===== src/rtl/id_remap_table.sv =====
// ID-to-slot remap table: in-flight requests with the same ID share one ref-counted slot.
// Optional macro ID_REMAP_TABLE_ERR_EN adds a sticky protocol-error flag and sim assertions.
module id_remap_table #(
  parameter int ID_WIDTH        = 4,
  parameter int MAX_OUTSTANDING = 16,
  parameter int CNT_WIDTH       = 4,
  localparam int IDX_W          = $clog2(MAX_OUTSTANDING)
) (
  input  logic                clk,
  input  logic                rst,
  input  logic                alloc_valid,
  output logic                alloc_ready,
  input  logic [ID_WIDTH-1:0] in_id,
  output logic                grant_valid,
  output logic [IDX_W-1:0]    grant_idx,
  output logic                grant_hit,
  input  logic                free_valid,
  input  logic [IDX_W-1:0]    free_idx,
  input  logic [IDX_W-1:0]    lookup_idx,
  output logic [ID_WIDTH-1:0] lookup_id,
  output logic [IDX_W:0]      used_slots,
  output logic                full,
  output logic                err
);

  localparam logic [CNT_WIDTH-1:0] CNT_MAX = '1;

  logic [MAX_OUTSTANDING-1:0] alloc_q, alloc_d;
  logic [ID_WIDTH-1:0]        id_q  [MAX_OUTSTANDING];
  logic [ID_WIDTH-1:0]        id_d  [MAX_OUTSTANDING];
  logic [CNT_WIDTH-1:0]       cnt_q [MAX_OUTSTANDING];
  logic [CNT_WIDTH-1:0]       cnt_d [MAX_OUTSTANDING];
  logic [IDX_W:0]             used_q, used_d;
  logic                       grant_valid_q, grant_valid_d;
  logic                       grant_hit_q, grant_hit_d;
  logic [IDX_W-1:0]           grant_idx_q, grant_idx_d;

  logic             hit, free_found, fire, free_in_range, free_ok, rel;
  logic [IDX_W-1:0] hit_idx, free_first, sel_idx;

  // Search works on registered state only, so a slot freed this cycle is not reusable yet.
  always_comb begin
    hit        = 1'b0;
    hit_idx    = '0;
    free_found = 1'b0;
    free_first = '0;
    for (int i = 0; i < MAX_OUTSTANDING; i++) begin
      if (alloc_q[i] && id_q[i] == in_id) begin
        hit     = 1'b1;
        hit_idx = IDX_W'(i);
      end
      if (!alloc_q[i] && !free_found) begin
        free_found = 1'b1;
        free_first = IDX_W'(i);
      end
    end
  end

  assign full          = &alloc_q;
  assign alloc_ready   = hit ? (cnt_q[hit_idx] != CNT_MAX) : !full;
  assign fire          = alloc_valid && alloc_ready;
  assign sel_idx       = hit ? hit_idx : free_first;
  assign free_in_range = int'(free_idx) < MAX_OUTSTANDING;
  assign free_ok       = free_valid && free_in_range && alloc_q[free_idx] && (cnt_q[free_idx] != '0);
  assign lookup_id     = (int'(lookup_idx) < MAX_OUTSTANDING) ? id_q[lookup_idx] : '0;

  always_comb begin
    alloc_d = alloc_q;
    id_d    = id_q;
    cnt_d   = cnt_q;
    rel     = 1'b0;
    for (int i = 0; i < MAX_OUTSTANDING; i++) begin
      if (fire && sel_idx == IDX_W'(i) && !hit) begin
        alloc_d[i] = 1'b1;
        id_d[i]    = in_id;
        cnt_d[i]   = CNT_WIDTH'(1);
      end else if (fire && sel_idx == IDX_W'(i) && !(free_ok && free_idx == IDX_W'(i))) begin
        cnt_d[i] = cnt_q[i] + CNT_WIDTH'(1);
      end else if (free_ok && free_idx == IDX_W'(i) && !(fire && sel_idx == IDX_W'(i))) begin
        cnt_d[i] = cnt_q[i] - CNT_WIDTH'(1);
        if (cnt_q[i] == CNT_WIDTH'(1)) begin
          alloc_d[i] = 1'b0;
          rel        = 1'b1;
        end
      end
    end
    used_d = used_q;
    if (fire && !hit) used_d = used_d + (IDX_W+1)'(1);
    if (rel)          used_d = used_d - (IDX_W+1)'(1);
    grant_valid_d = fire;
    grant_idx_d   = fire ? sel_idx : grant_idx_q;
    grant_hit_d   = fire ? hit : grant_hit_q;
  end

  always_ff @(posedge clk) begin
    if (rst) begin
      alloc_q       <= '0;
      used_q        <= '0;
      grant_valid_q <= 1'b0;
      grant_idx_q   <= '0;
      grant_hit_q   <= 1'b0;
      for (int i = 0; i < MAX_OUTSTANDING; i++) begin
        id_q[i]  <= '0;
        cnt_q[i] <= '0;
      end
    end else begin
      alloc_q       <= alloc_d;
      id_q          <= id_d;
      cnt_q         <= cnt_d;
      used_q        <= used_d;
      grant_valid_q <= grant_valid_d;
      grant_idx_q   <= grant_idx_d;
      grant_hit_q   <= grant_hit_d;
    end
  end

  assign grant_valid = grant_valid_q;
  assign grant_idx   = grant_idx_q;
  assign grant_hit   = grant_hit_q;
  assign used_slots  = used_q;

`ifdef ID_REMAP_TABLE_ERR_EN
  logic                err_q, err_d, stall_q;
  logic [ID_WIDTH-1:0] in_id_q;
  logic                bad_free, bad_stall;

  assign bad_free  = free_valid && (!free_in_range || !alloc_q[free_idx]);
  assign bad_stall = stall_q && (!alloc_valid || in_id != in_id_q);
  assign err_d     = err_q || bad_free || bad_stall;

  always_ff @(posedge clk) begin
    if (rst) begin
      err_q   <= 1'b0;
      stall_q <= 1'b0;
      in_id_q <= '0;
    end else begin
      err_q   <= err_d;
      stall_q <= alloc_valid && !alloc_ready;
      in_id_q <= in_id;
    end
  end

  assign err = err_q;

`ifndef SYNTHESIS
  a_free_unalloc: assert property (@(posedge clk) disable iff (rst) !bad_free);
  a_stall_hold:   assert property (@(posedge clk) disable iff (rst) !bad_stall);
`endif
`else
  assign err = 1'b0;
`endif

endmodule


===== config.mk =====
export PLATFORM = ihp-sg13g2
export DESIGN_NAME = id_remap_table
export DESIGN_NICKNAME = d
export VERILOG_FILES = /design/src/rtl/id_remap_table.sv
export SDC_FILE = /design/constraint.sdc
export NUM_CORES = 1
export LEC_CHECK = 0
export ABC_CLOCK_PERIOD_IN_PS = 3800
export BUFFER_PORTS_ARGS = -buffer_cell sg13g2_buf_2
export CAP_MARGIN = 20
export CORE_AREA = 18 18 279 282
export DETAILED_ROUTE_END_ITERATION = 10
export DIE_AREA = 0 0 297 300
export RECOVER_POWER = 50
export SLEW_MARGIN = 20
export SYNTH_ARGS = -nofsm -noshare
export SYNTH_HDL_FRONTEND = slang
export SYNTH_SLANG_ARGS = --single-unit

===== constraint.sdc =====
create_clock -name clk -period 3.8 [get_ports clk]
set_clock_uncertainty 0.1 [all_clocks]
set_input_delay 0.38 -clock clk [delete_from_list [all_inputs] [get_ports clk]]
set_output_delay 0.38 -clock clk [all_outputs]
set_load 0.05 [all_outputs]

# Word level (Yosys, flattened, before mapping)
# Cells that the tools add are included.
# totals
elab_cells	718
ff_bits	155
in_bits	16
# op_classes
reduce_logical	278
n_addsub	34
n_eq_ne	79
bitwise	3
order_cmp	4
mux	252
# op_table
op	n
2-to-1 mux 4 bit	67
2-to-1 mux 1 bit	179
logical AND 1 bit	115
nonzero test 2 bit	48
== test 4 x 1 -> 1 bit, second input constant	18
adder 4 x 1 -> 4 bit, second input constant	16
== test 4 bit	16
== test 4 bit, second input constant	16
subtractor 4 x 1 -> 4 bit, second input constant	16
zero test 1 bit	63
binary-select mux 4 bit (select 4 bit)	3
AND reduction 3 bit	16
nonzero test 3 bit	16
== test 4 x 3 -> 1 bit, second input constant	8
inequality test 2 bit, second input constant	16
OR reduction 2 bit	16
== test 4 x 2 -> 1 bit, second input constant	4
AND reduction 16 bit	1
greater-or-equal comparator 5 bit, second input constant	3
NOT 4 -> 5 bit	3
2-to-1 mux 5 bit	2
zero test 4 bit	2
adder 5 x 1 -> 5 bit, second input constant	1
less-than comparator 4 x 5 -> 1 bit, second input constant	1
other kinds (4)	4

# Logic depth before layout (Yosys ltp)
# Gate-level depths: netlist of the first run.
# logic_depth
ltp_word	114
depth_mapped	21
ltp_nobuf	14

# Worst setup path after synthesis of the first run
# No wires, ideal clock.
# synth_timing
kind	input -> register
startpoint	input port in_id[3]
endpoint	register grant_idx_q[0], in the netlist grant_idx[0]
path_stages	17
setup_time_ns	0.126
arrival_time_ns	2.846
path_buffers	4
path_slack_ns	0.728
required_time_ns	3.574
cell_sequence	buf_8 -> buf_8 -> xor2_1 -> nor3_1 -> and2_1 -> a221oi_1 -> o21ai_1 -> a21o_1 -> buf_2 -> mux2_1 -> a221oi_1 -> buf_8 -> nand2b_1 -> a21oi_1 -> nand2_1 -> or2_1 -> a21oi_1
# synth_via
elab_chain_len	24
word_cells_on_any_way	71
# synth_rtl
element	line_no	text
start: declaration	13	input logic [ID_WIDTH-1:0] in_id,
== test 4 bit	48	if (alloc_q[i] && id_q[i] == in_id) begin
logical AND 1 bit	48	
2-to-1 mux 1 bit	48	
2-to-1 mux 4 bit (14 in a row)	48	
NOT 4 -> 5 bit (not written as such)	60	assign alloc_ready = hit ? (cnt_q[hit_idx] != CNT_MAX) : !full;
binary-select mux 4 bit (select 4 bit)	60	
2-to-1 mux 4 bit (not written as such) (2 in a row)	60	
inequality test 4 bit	60	
2-to-1 mux 1 bit *	60	
net alloc_ready	12	output logic alloc_ready,
logical AND 1 bit *	61	assign fire = alloc_valid && alloc_ready;
end signal: assignment	112	grant_idx_q <= grant_idx_d;
end: declaration	36	logic [IDX_W-1:0] grant_idx_q, grant_idx_d;
# The timed path passes the listed nets; every way through them passes the cells marked *. The select of a mux whose other input is x is not followed.
# A chain may end at the register's enable or synchronous reset.

# Worst setup path in the final report of the first run
# layout_timing
startpoint	input port in_id[3]
endpoint	register used_q[1], in the netlist used_slots[1]
# layout_via
elab_chain_len	91
word_cells_on_any_way	235
# layout_rtl
element	line_no	text
== test 4 bit	48	
logical AND 1 bit	48	
2-to-1 mux 1 bit	48	
2-to-1 mux 4 bit (14 in a row)	48	
NOT 4 -> 5 bit (not written as such)	60	
binary-select mux 4 bit (select 4 bit)	60	
2-to-1 mux 4 bit (not written as such) (2 in a row)	60	
inequality test 4 bit	60	
(+61 left out)	-	
2-to-1 mux 1 bit	79	end else if (free_ok && free_idx == IDX_W'(i) && !(fire && sel_idx == IDX_W'(i))) begin
2-to-1 mux 1 bit	77	end else if (fire && sel_idx == IDX_W'(i) && !(free_ok && free_idx == IDX_W'(i))) begin
2-to-1 mux 1 bit	73	if (fire && sel_idx == IDX_W'(i) && !hit) begin
2-to-1 mux 1 bit	81	if (cnt_q[i] == CNT_WIDTH'(1)) begin
2-to-1 mux 1 bit	79	
2-to-1 mux 1 bit	77	
2-to-1 mux 1 bit	73	
2-to-1 mux 5 bit *	89	if (rel) used_d = used_d - (IDX_W+1)'(1);
end signal: assignment	110	used_q <= used_d;
end: declaration	33	logic [IDX_W:0] used_q, used_d;
# Every way passes the cells marked *; elsewhere a longest branch is shown, timed or not. The select of a mux whose other input is x is not followed.

==> results of run 1 <==
layout by cell type, fill, tap and decap left out, types with 45 or more instances in the layout:
cell type,Yosys,layout
dfrbpq_1,155,155
tiehi,1,155
nand2_1,139,143
a21oi_1,126,126
nor2_1,121,122
buf_1,96,114
nor3_1,96,96
and2_1,82,82
xor2_1,82,82
o21ai_1,63,63
inv_1,55,60
mux2_1,45,45
path summary, 6_finish.rpt:
path | from | depth (start not counted) | slack [ns] | end
hold / removal | in_id[3] | 3 | 0.17 | id_q[15]$_SDFFE_PP0P_
setup reg to reg | id_q[18]$_SDFFE_PP0P_ | 15 | 0.35 | used_slots[1]$_SDFF_PP0_
hold reg to reg | grant_hit$_SDFFE_PP0P_ | 2 | 0.19 | grant_hit$_SDFFE_PP0P_
setup / recovery | in_id[3] | 19 | 0.29 | used_slots[1]$_SDFF_PP0_
registers in the layout, summed over array words and instances (netlist names):
name and flops:
used_slots 5, grant_idx 4, alloc_q 16, cnt_q 64, id_q 64, grant_valid 1, grant_hit 1
metal layers:
metal   GRT usage  up-vias
Metal3      0.111      350
Metal5          0        -
Metal4    0.00209        7
Metal2      0.159     4772
Metal1          -     5197
Yosys cell counts, drive strengths merged:
library cell  count
nand3b            9
nand2b           31
a221oi           14
a21oi           127
and2             82
nor3             98
mux2             45
xnor2            21
tielo             1
or2              13
xor2             82
inv              55
nor2b            34
a22oi            35
nor2            122
nand4            12
and4             11
buf             122
nand3            41
mux4             24
tiehi             1
dfrbpq          155
o21ai            63
nor4             23
and3              8
or4               3
nand2           143
or3               6
a21o             12
critical path: cells and delay by family:
family / cells / cell delay (ns)
buffers and inverters: 5 / 0.83
muxes: 3 / 0.55
xor gates and xnor gates: 1 / 0.11
AOI/OAI and AO/OA: 5 / 0.98
and+or+nand+nor: 5 / 0.81
power groups by stage:
stage	registers, mW	clock network, mW	logic [mW]
2_1_floorplan	2.27	0	0.182
3_3_place_gp	2.27	0	0.238
3_5_place_dp	2.27	0	0.240
4_1_cts	2.25	1.85	0.242
5_1_grt	2.25	1.94	0.267
6_report	2.25	1.84	0.245
cell type report:
type / instances / area, sq um
Timing Repair Buffer: 134 / 1020
Tie cell: 156 / 1130
Fill cell: 4497 / 45200
Inverter: 55 / 299
Clock inverter: 5 / 27.2
Clock buffer: 49 / 1500
Sequential cell: 155 / 7590
Multi-Input combinational cell: 1059 / 11200
logic make-up after synthesis:
logic type / after synthesis / share of synthesized area
DFF: 155 / 0.375
AOI/OAI and AO/OA: 251 / 0.122
muxes: 69 / 0.0854
xor gates and xnor gates: 103 / 0.0738
buffers and inverters: 177 / 0.0697
and+or+nand+nor: 636 / 0.274
other: 2 / 0.000717
==> results.sh, run 1 <==
export IMPL_grt_max_degree=17
export IMPL_switchingPower_mw=0.755
export IMPL_total_power_mw=4.33
export IMPL_syn_area_sq_um=20300
export IMPL_critical_path_required_ns=3.95
export IMPL_clkPwrFrac=0.425
export IMPL_syn_avg_cell_area_sq_um=14.5
export IMPL_h_tree_depth=5
export IMPL_dieHeight_um=300
export IMPL_chipWidth_um=297
export IMPL_synth_area_top_cells="dfrbpq_1 (37%), xor2_1 (5.9%), a21oi_1 (5.6%)"
export IMPL_cp_start_kind="primary input"
export IMPL_synth_area_leader_cell="dfrbpq_1"
export IMPL_p_comb_frac=0.057
export IMPL_initial_core_util=0.298
export IMPL_syn_inst=1393
export IMPL_status="finished, violations left"
export IMPL_detail_route_antenna_nets=0
export IMPL_place_area_sq_um=21300
export IMPL_cts_setup_buffers=0
export IMPL_tns_ns=0
export IMPL_clkTransAtPathRegs_ns=0.02
export IMPL_hold_violations=0
export IMPL_clock_sinks=155
export IMPL_wire_per_inst_um=28.1
export IMPL_wl_metal4_mm=2.21
export IMPL_cp_max_fo=8
export IMPL_dp_cells=1559
export IMPL_drtPass1Iterations=5
export IMPL_ir_drop_uv=15100
export IMPL_io_pins=34
export IMPL_cts_buffer_depth=3
export IMPL_intPower_mw=3.58
export IMPL_fmax_mhz=285
export IMPL_synth_top_area_share=0.375
export IMPL_dpl_hpwl_mm=36.3
export IMPL_report_final_slew_viol_count=0
export IMPL_hold_path_class="in -> reg"
export IMPL_end_kind="flip-flop"
export IMPL_port_buffers=32
export IMPL_antenna_cells=0
export IMPL_arrival_ns=3.66
export IMPL_seq_area_frac_synth=0.375
export IMPL_postCtsResizedCells=0
export IMPL_vias=10300
export IMPL_wl_metal3_mm=20.9
export IMPL_area_growth_pct=12.5
export IMPL_worstMarginPinSlew_ns=0.476
export IMPL_row_count=69
export IMPL_dr_max_layer_used="Metal5"
export IMPL_antenna_found_initial=0
export IMPL_yosys_cell_types_count=37
export IMPL_insertion_delay_ns=0.37
export IMPL_finalCoreUtilization=0.335
export IMPL_rsz0062_at_grt="no"
export IMPL_min_period_ns=3.51
export IMPL_slew_headroom=0.810
export IMPL_finalSetupViolCount=0
export IMPL_path_cells="buf_2, buf_2, buf_1, xor2_1, nor3_1, nand2_1, o21ai_1, o21ai_1, a21oi_2, mux2_1, a221oi_1, buf_1, nand2_1, and2_1, a221oi_1, nand4_1, buf_1, mux2_1, mux2_1"
export IMPL_cts_tree="built"
export IMPL_design_area_sq_um=22800
export IMPL_ctsRootBufferMaster="buf_8"
export IMPL_failed_checks="fanout limit"
export IMPL_drt_iter0_markers=685
export IMPL_setup_slack_ns=0.293
export IMPL_sequentialPowerShare=0.519
export IMPL_drive_gt1_frac=0.0446
export IMPL_nWellTaps=0
export IMPL_critical_path_class="in -> reg"
export IMPL_drv_fanout=1
export IMPL_min_period_over_period=0.923
export IMPL_ys_seq_elements=155
export IMPL_grt_overflow=0
export IMPL_routabilityCongestion=0.488
export IMPL_grt_usage=0.0667
export IMPL_critPathSlowestCell="a221oi_1"
export IMPL_cts_made_buffers=49
export IMPL_max_stage_delay_ns=0.34
export IMPL_power_density_nw_per_um2=190
export IMPL_instances_no_fill=1613
export IMPL_grt_pass1_vias=10200
export IMPL_yosysWarnings=1
export IMPL_final_nets=1626
export IMPL_via_per_inst=6.40
export IMPL_holdBufCountCts=0
export IMPL_grt_pass1_wl_mm=69.8
export IMPL_place_ws_ns=0.0177
export IMPL_totalWireLength_mm=45.4
export IMPL_core_sq_um=68000
export IMPL_drcViolationCount=0
export IMPL_wl_metal2_mm=22.2
export IMPL_p_leak_nw=2910
export IMPL_hold_slack_ns=0.167
export IMPL_die_area_sq_um=89100
export IMPL_maxCapViolCount=0
export IMPL_swShare=0.174
Power figures use the tool's default switching activity.
==> run 2: changes to the inputs <==
--- a/config.mk
+++ b/config.mk
@@ -8,9 +8,9 @@
 export ABC_CLOCK_PERIOD_IN_PS = 3800
 export BUFFER_PORTS_ARGS = -buffer_cell sg13g2_buf_2
 export CAP_MARGIN = 20
-export CORE_AREA = 18 18 279 282
+export CORE_AREA = 18 18 293 269
 export DETAILED_ROUTE_END_ITERATION = 10
-export DIE_AREA = 0 0 297 300
+export DIE_AREA = 0 0 311 287
 export RECOVER_POWER = 50
 export SLEW_MARGIN = 20
 export SYNTH_ARGS = -nofsm -noshare
==> results.sh, run 2 (same netlist as run 1, synthesis figures left out) <==
export IMPL_vias=10300
export IMPL_end_kind="output port"
export IMPL_arrival_ns=3.11
export IMPL_critical_path_top_delay_family="compound AO/OA/AOI/OAI gates"
export IMPL_drcViolationCount=0
export IMPL_hold_violations=0
export IMPL_core_sq_um=68500
export IMPL_maxCapViolCount=0
export IMPL_largestRegisters="cnt_q: 64 flops, id_q: 64 flops, alloc_q: 16 flops"
export IMPL_worstMarginPinSlew_ns=0.481
export IMPL_chipWidth_um=311
export IMPL_ctsRootBufferMaster="buf_8"
export IMPL_detail_route_antenna_nets=0
export IMPL_clkTransAtPathRegs_ns=0.03
export IMPL_critPathMostFrequentCell="buf_1"
export IMPL_critical_path_class="in -> out"
export IMPL_io_pins=34
export IMPL_dpl_hpwl_mm=35.2
export IMPL_port_buffers=32
export IMPL_critPathSlowestCell="a21oi_1"
export IMPL_grt_pass1_wl_mm=68.2
export IMPL_path_cells="buf_2, buf_1, xor2_1, nor3_1, and2_1, a221oi_1, o21ai_1, a21oi_1, mux2_1, a221oi_1, buf_1, buf_1, nand2b_1, a21oi_1, buf_2"
export IMPL_min_period_over_period=0.944
export IMPL_swShare=0.172
export IMPL_worst_r2r_path_depth=13
export IMPL_clkPwrFrac=0.424
export IMPL_switchingPower_mw=0.744
export IMPL_p_comb_frac=0.056
export IMPL_regToRegSetupSlack_ns=0.52
export IMPL_slew_headroom=0.808
export IMPL_rsz0062_at_grt="no"
export IMPL_dieHeight_um=287
export IMPL_cts_setup_buffers=0
export IMPL_finalSetupViolCount=0
export IMPL_failed_checks="fanout limit"
export IMPL_antenna_cells=0
export IMPL_sequentialPowerShare=0.520
export IMPL_grt_pass1_vias=10100
export IMPL_grt_overflow=0
export IMPL_most_common_layout_cells="dfrbpq_1 (155), tiehi (155), nand2_1 (143)"
export IMPL_finalCoreUtilization=0.333
export IMPL_report_final_slew_viol_count=0
export IMPL_postCtsResizedCells=0
export IMPL_cp_start_kind="primary input"
export IMPL_max_stage_delay_ns=0.35
export IMPL_power_density_nw_per_um2=190
export IMPL_total_power_mw=4.33
export IMPL_grt_usage=0.0650
export IMPL_wire_per_inst_um=27.5
export IMPL_min_period_ns=3.59
export IMPL_h_tree_depth=5
export IMPL_cp_max_fo=8
export IMPL_clock_sinks=155
export IMPL_drive_gt1_frac=0.0485
export IMPL_hold_path_class="in -> reg"
export IMPL_tns_ns=0
export IMPL_fmax_mhz=279
export IMPL_cts_made_buffers=49
export IMPL_holdPathStages=3
export IMPL_drt_iter0_markers=589
export IMPL_row_count=66
export IMPL_p_leak_nw=2950
export IMPL_cp_num_cells=15
export IMPL_final_nets=1620
export IMPL_intPower_mw=3.58
export IMPL_drtPass1Iterations=5
export IMPL_totalWireLength_mm=44.2
export IMPL_routabilityCongestion=0.513
export IMPL_area_growth_pct=12.5
export IMPL_die_area_sq_um=89300
export IMPL_drv_fanout=1
export IMPL_ir_drop_uv=4090
export IMPL_crit_buf_inv=5
export IMPL_critical_path_required_ns=3.32
export IMPL_holdBufCountCts=0
export IMPL_via_per_inst=6.40
export IMPL_cts_tree="built"
export IMPL_initial_core_util=0.296
export IMPL_antenna_found_initial=0
export IMPL_nWellTaps=0
export IMPL_cts_buffer_depth=3
export IMPL_status="finished, violations left"
export IMPL_insertion_delay_ns=0.38
export IMPL_grt_max_degree=17
==> run 2: cell count changes in the layout (fill, tap and decap cells not counted) <==
| cell | change |
|---|---|
| buf_8 | +2 |
| a21oi_1 | +1 |
| a21oi_2 | -1 |
| buf_1 | -13 |
| buf_2 | +3 |
| buf_4 | +2 |
==> run 2: power by group through the flow <==
stage | Sequential, mW | Clock [mW] | Combinational [mW]
after floorplan | 2.27 | 0 | 0.182
after global placement | 2.27 | 0 | 0.237
after detailed placement | 2.27 | 0 | 0.239
after CTS | 2.25 | 1.85 | 0.240
after global routing | 2.25 | 1.93 | 0.266
final | 2.25 | 1.83 | 0.243
==> run 2: worst paths after layout <==
check	from	end
min reg2reg	grant_hit$_SDFFE_PP0P_	grant_hit$_SDFFE_PP0P_
max	in_id[2]	alloc_ready
max reg2reg	id_q[59]$_SDFFE_PP0P_	id_q[51]$_SDFFE_PP0P_
min	in_id[3]	id_q[39]$_SDFFE_PP0P_
==> run 2: cell type report <==
class / instances / area (sq um)
fill: 4488 / 45700
multi-input combinational: 1059 / 11200
sequential: 155 / 7590
clock buffer: 49 / 1500
tie: 156 / 1130
timing repair buffer: 128 / 1030
inverter: 55 / 299
clock inverter: 5 / 27.2
==> run 2: routing by layer <==
metal   GRT usage  routed length (um)  vias to the layer above
Metal1          -                   -                     5193
Metal2      0.157               22200                     4789
Metal3      0.107               20300                      300
Metal4    0.00165                1690                        8
Metal5          0                  19                        -
==> run 2: through the flow <==
stage               setup WS [ns]  instances  hold WS [ns]  cell area, sq um
finish                      0.214       1607         0.133             22800
global route               0.0444       1607        0.0883             22800
CTS                         0.244       1607        0.0930             22900
detailed placement          0.165       1553         0.185             21300
global placement            0.230       1553         0.181             21300
floorplan                   0.728       1547         0.193             21400
==> run 2: tightest hold or removal path, cell delays in order <==
cell and delay [ns]:
buf_2 0.09, nand2_1 0.04, a21oi_1 0.05
==> run 3: changes to the inputs <==
--- a/config.mk
+++ b/config.mk
@@ -8,9 +8,10 @@
 export ABC_CLOCK_PERIOD_IN_PS = 3800
 export BUFFER_PORTS_ARGS = -buffer_cell sg13g2_buf_2
 export CAP_MARGIN = 20
-export CORE_AREA = 18 18 293 269
+export CORE_AREA = 20 20 295 271
+export CTS_CLUSTER_DIAMETER = 100
 export DETAILED_ROUTE_END_ITERATION = 10
-export DIE_AREA = 0 0 311 287
+export DIE_AREA = 0 0 315 291
 export RECOVER_POWER = 50
 export SLEW_MARGIN = 20
 export SYNTH_ARGS = -nofsm -noshare
==> results.sh, run 3 (same netlist as run 1, synthesis figures left out) <==
export IMPL_status="finished, violations left"
export IMPL_failed_checks="fanout limit"
export IMPL_largestRegisters="cnt_q: 64 flops, id_q: 64 flops, alloc_q: 16 flops"
export IMPL_initial_core_util=0.300
export IMPL_routabilityCongestion=0.473
export IMPL_cts_made_buffers=49
export IMPL_clkPwrFrac=0.424
export IMPL_cp_max_fo=8
export IMPL_max_stage_delay_ns=0.27
export IMPL_critical_path_top_delay_family="buffers and inverters"
export IMPL_grt_usage=0.0631
export IMPL_antenna_found_initial=0
export IMPL_slew_headroom=0.812
export IMPL_r2r_start="id_q[19]$_SDFFE_PP0P_"
export IMPL_regToRegSetupSlack_ns=0.57
export IMPL_cts_buffer_depth=3
export IMPL_worstMarginPinSlew_ns=0.470
export IMPL_nWellTaps=0
export IMPL_worst_r2r_path_depth=15
export IMPL_p_leak_nw=2880
export IMPL_die_area_sq_um=91700
export IMPL_cp_num_cells=16
export IMPL_dieHeight_um=291
export IMPL_wire_per_inst_um=27.6
export IMPL_r2r_end="used_slots[4]$_SDFF_PP0_"
export IMPL_end_kind="output port"
export IMPL_report_final_slew_viol_count=0
export IMPL_cp_endpoint="alloc_ready"
export IMPL_drive_gt1_frac=0.0476
export IMPL_drcViolationCount=0
export IMPL_fmax_mhz=284
export IMPL_totalWireLength_mm=44.2
export IMPL_intPower_mw=3.57
export IMPL_dpl_hpwl_mm=35.4
export IMPL_p_comb_frac=0.055
export IMPL_tns_ns=0
export IMPL_detail_route_antenna_nets=0
export IMPL_antenna_cells=0
export IMPL_postCtsResizedCells=0
export IMPL_via_per_inst=6.34
export IMPL_place_ws_ns=0.111
export IMPL_maxCapViolCount=0
export IMPL_row_count=65
export IMPL_grt_overflow=0
export IMPL_critical_path_class="in -> out"
export IMPL_critPathSlowestCell="a21oi_1"
export IMPL_core_sq_um=67500
export IMPL_clkTransAtPathRegs_ns=0.03
export IMPL_rsz0062_at_grt="no"
export IMPL_switchingPower_mw=0.742
export IMPL_swShare=0.172
export IMPL_holdBufCountCts=0
export IMPL_grt_pass1_wl_mm=68.5
export IMPL_cp_start_kind="primary input"
export IMPL_critical_path_required_ns=3.32
export IMPL_vias=10100
export IMPL_h_tree_depth=5
export IMPL_clock_sinks=155
export IMPL_crit_buf_inv=6
export IMPL_ir_drop_uv=11600
export IMPL_critPathMostFrequentCell="buf_1"
export IMPL_io_pins=34
export IMPL_hold_path_class="in -> reg"
export IMPL_ctsRootBufferMaster="buf_8"
export IMPL_critPathLaunch="in_id[0]"
export IMPL_chipWidth_um=315
export IMPL_insertion_delay_ns=0.38
export IMPL_power_density_nw_per_um2=190
export IMPL_port_buffers=32
export IMPL_n_fill_cell=4439
export IMPL_path_cells="buf_2, buf_1, buf_1, xnor2_1, and2_1, nand2_1, o21ai_1, o21ai_1, a21oi_2, mux2_1, a221oi_1, buf_1, buf_1, nand2b_1, a21oi_1, buf_2"
export IMPL_area_growth_pct=12.0
export IMPL_drt_iter0_markers=600
export IMPL_total_power_mw=4.32
export IMPL_grt_max_degree=17
export IMPL_arrival_ns=3.04
export IMPL_most_common_layout_cells="dfrbpq_1 (155), tiehi (155), nand2_1 (143)"
export IMPL_cts_setup_buffers=0
export IMPL_cts_tree="built"
export IMPL_final_nets=1611
export IMPL_drtPass1Iterations=5
export IMPL_min_period_over_period=0.927
export IMPL_setup_slack_ns=0.278
export IMPL_min_period_ns=3.52
export IMPL_grt_pass1_vias=9986
export IMPL_drv_fanout=1
export IMPL_hold_violations=0
export IMPL_sequentialPowerShare=0.521
export IMPL_finalSetupViolCount=0
export IMPL_hold_slack_ns=0.0898
==> run 3: cell count changes in the layout (fill, tap and decap cells not counted) <==
cell | before | now
a21oi_1 | 127 | 126
a21oi_2 | 0 | 1
nor2_2 | 0 | 1
buf_2 | 22 | 23
buf_8 | 36 | 33
buf_4 | 2 | 0
nor2_1 | 122 | 121
buf_1 | 101 | 96
==> run 3: layer usage <==
metal	share of wire	global-route usage	routed length, um	up-vias
Metal5	0.0028	0.000562	125	-
Metal4	0.043	0.000277	1900	7
Metal2	0.52	0.156	22900	4631
Metal3	0.44	0.101	19300	334
Metal1	-	-	-	5156
==> run 3: power by group through the flow <==
stage	sequential, mW	clock [mW]	combinational [mW]
after floorplan	2.27	0	0.182
after global placement	2.27	0	0.233
after detailed placement	2.27	0	0.235
after CTS	2.25	1.86	0.236
after global routing	2.25	1.94	0.261
final	2.25	1.83	0.237
==> run 3: how the worst min path moves through the flow <==
stage                                   start                         to  slack [ns]  cells after the start
global placement       grant_hit$_SDFFE_PP0P_     grant_hit$_SDFFE_PP0P_        0.18                      2
global route                              rst     cnt_q[47]$_SDFFE_PP0P_        0.09                      2
finish                                    rst     cnt_q[47]$_SDFFE_PP0P_        0.09                      2
CTS                                       rst     cnt_q[47]$_SDFFE_PP0P_        0.08                      2
detailed placement  grant_idx[0]$_SDFFE_PP0P_  grant_idx[0]$_SDFFE_PP0P_        0.19                      2
floorplan               id_q[14]$_SDFFE_PP0P_      id_q[14]$_SDFFE_PP0P_        0.19                      2
==> run 3: through the flow <==
stage | area [sq um] | cells | util
after global routing | 22700 | 1598 | 0.336
final | 22700 | 1598 | 0.336
after global placement | 21200 | 1544 | 0.314
after floorplan | 21400 | 1547 | -
after CTS | 22700 | 1598 | 0.337
after detailed placement | 21200 | 1544 | 0.314
==> run 3: layout make-up <==
cell class                 instances  area (sq um)  share of cell area
clock inverter                     5          27.2             0.00120
clock buffer                      49          1500              0.0663
sequential                       155          7590               0.335
timing repair buffer             119           905              0.0399
inverter                          55           299              0.0132
tie                              156          1130              0.0499
multi-input combinational       1059         11200               0.495
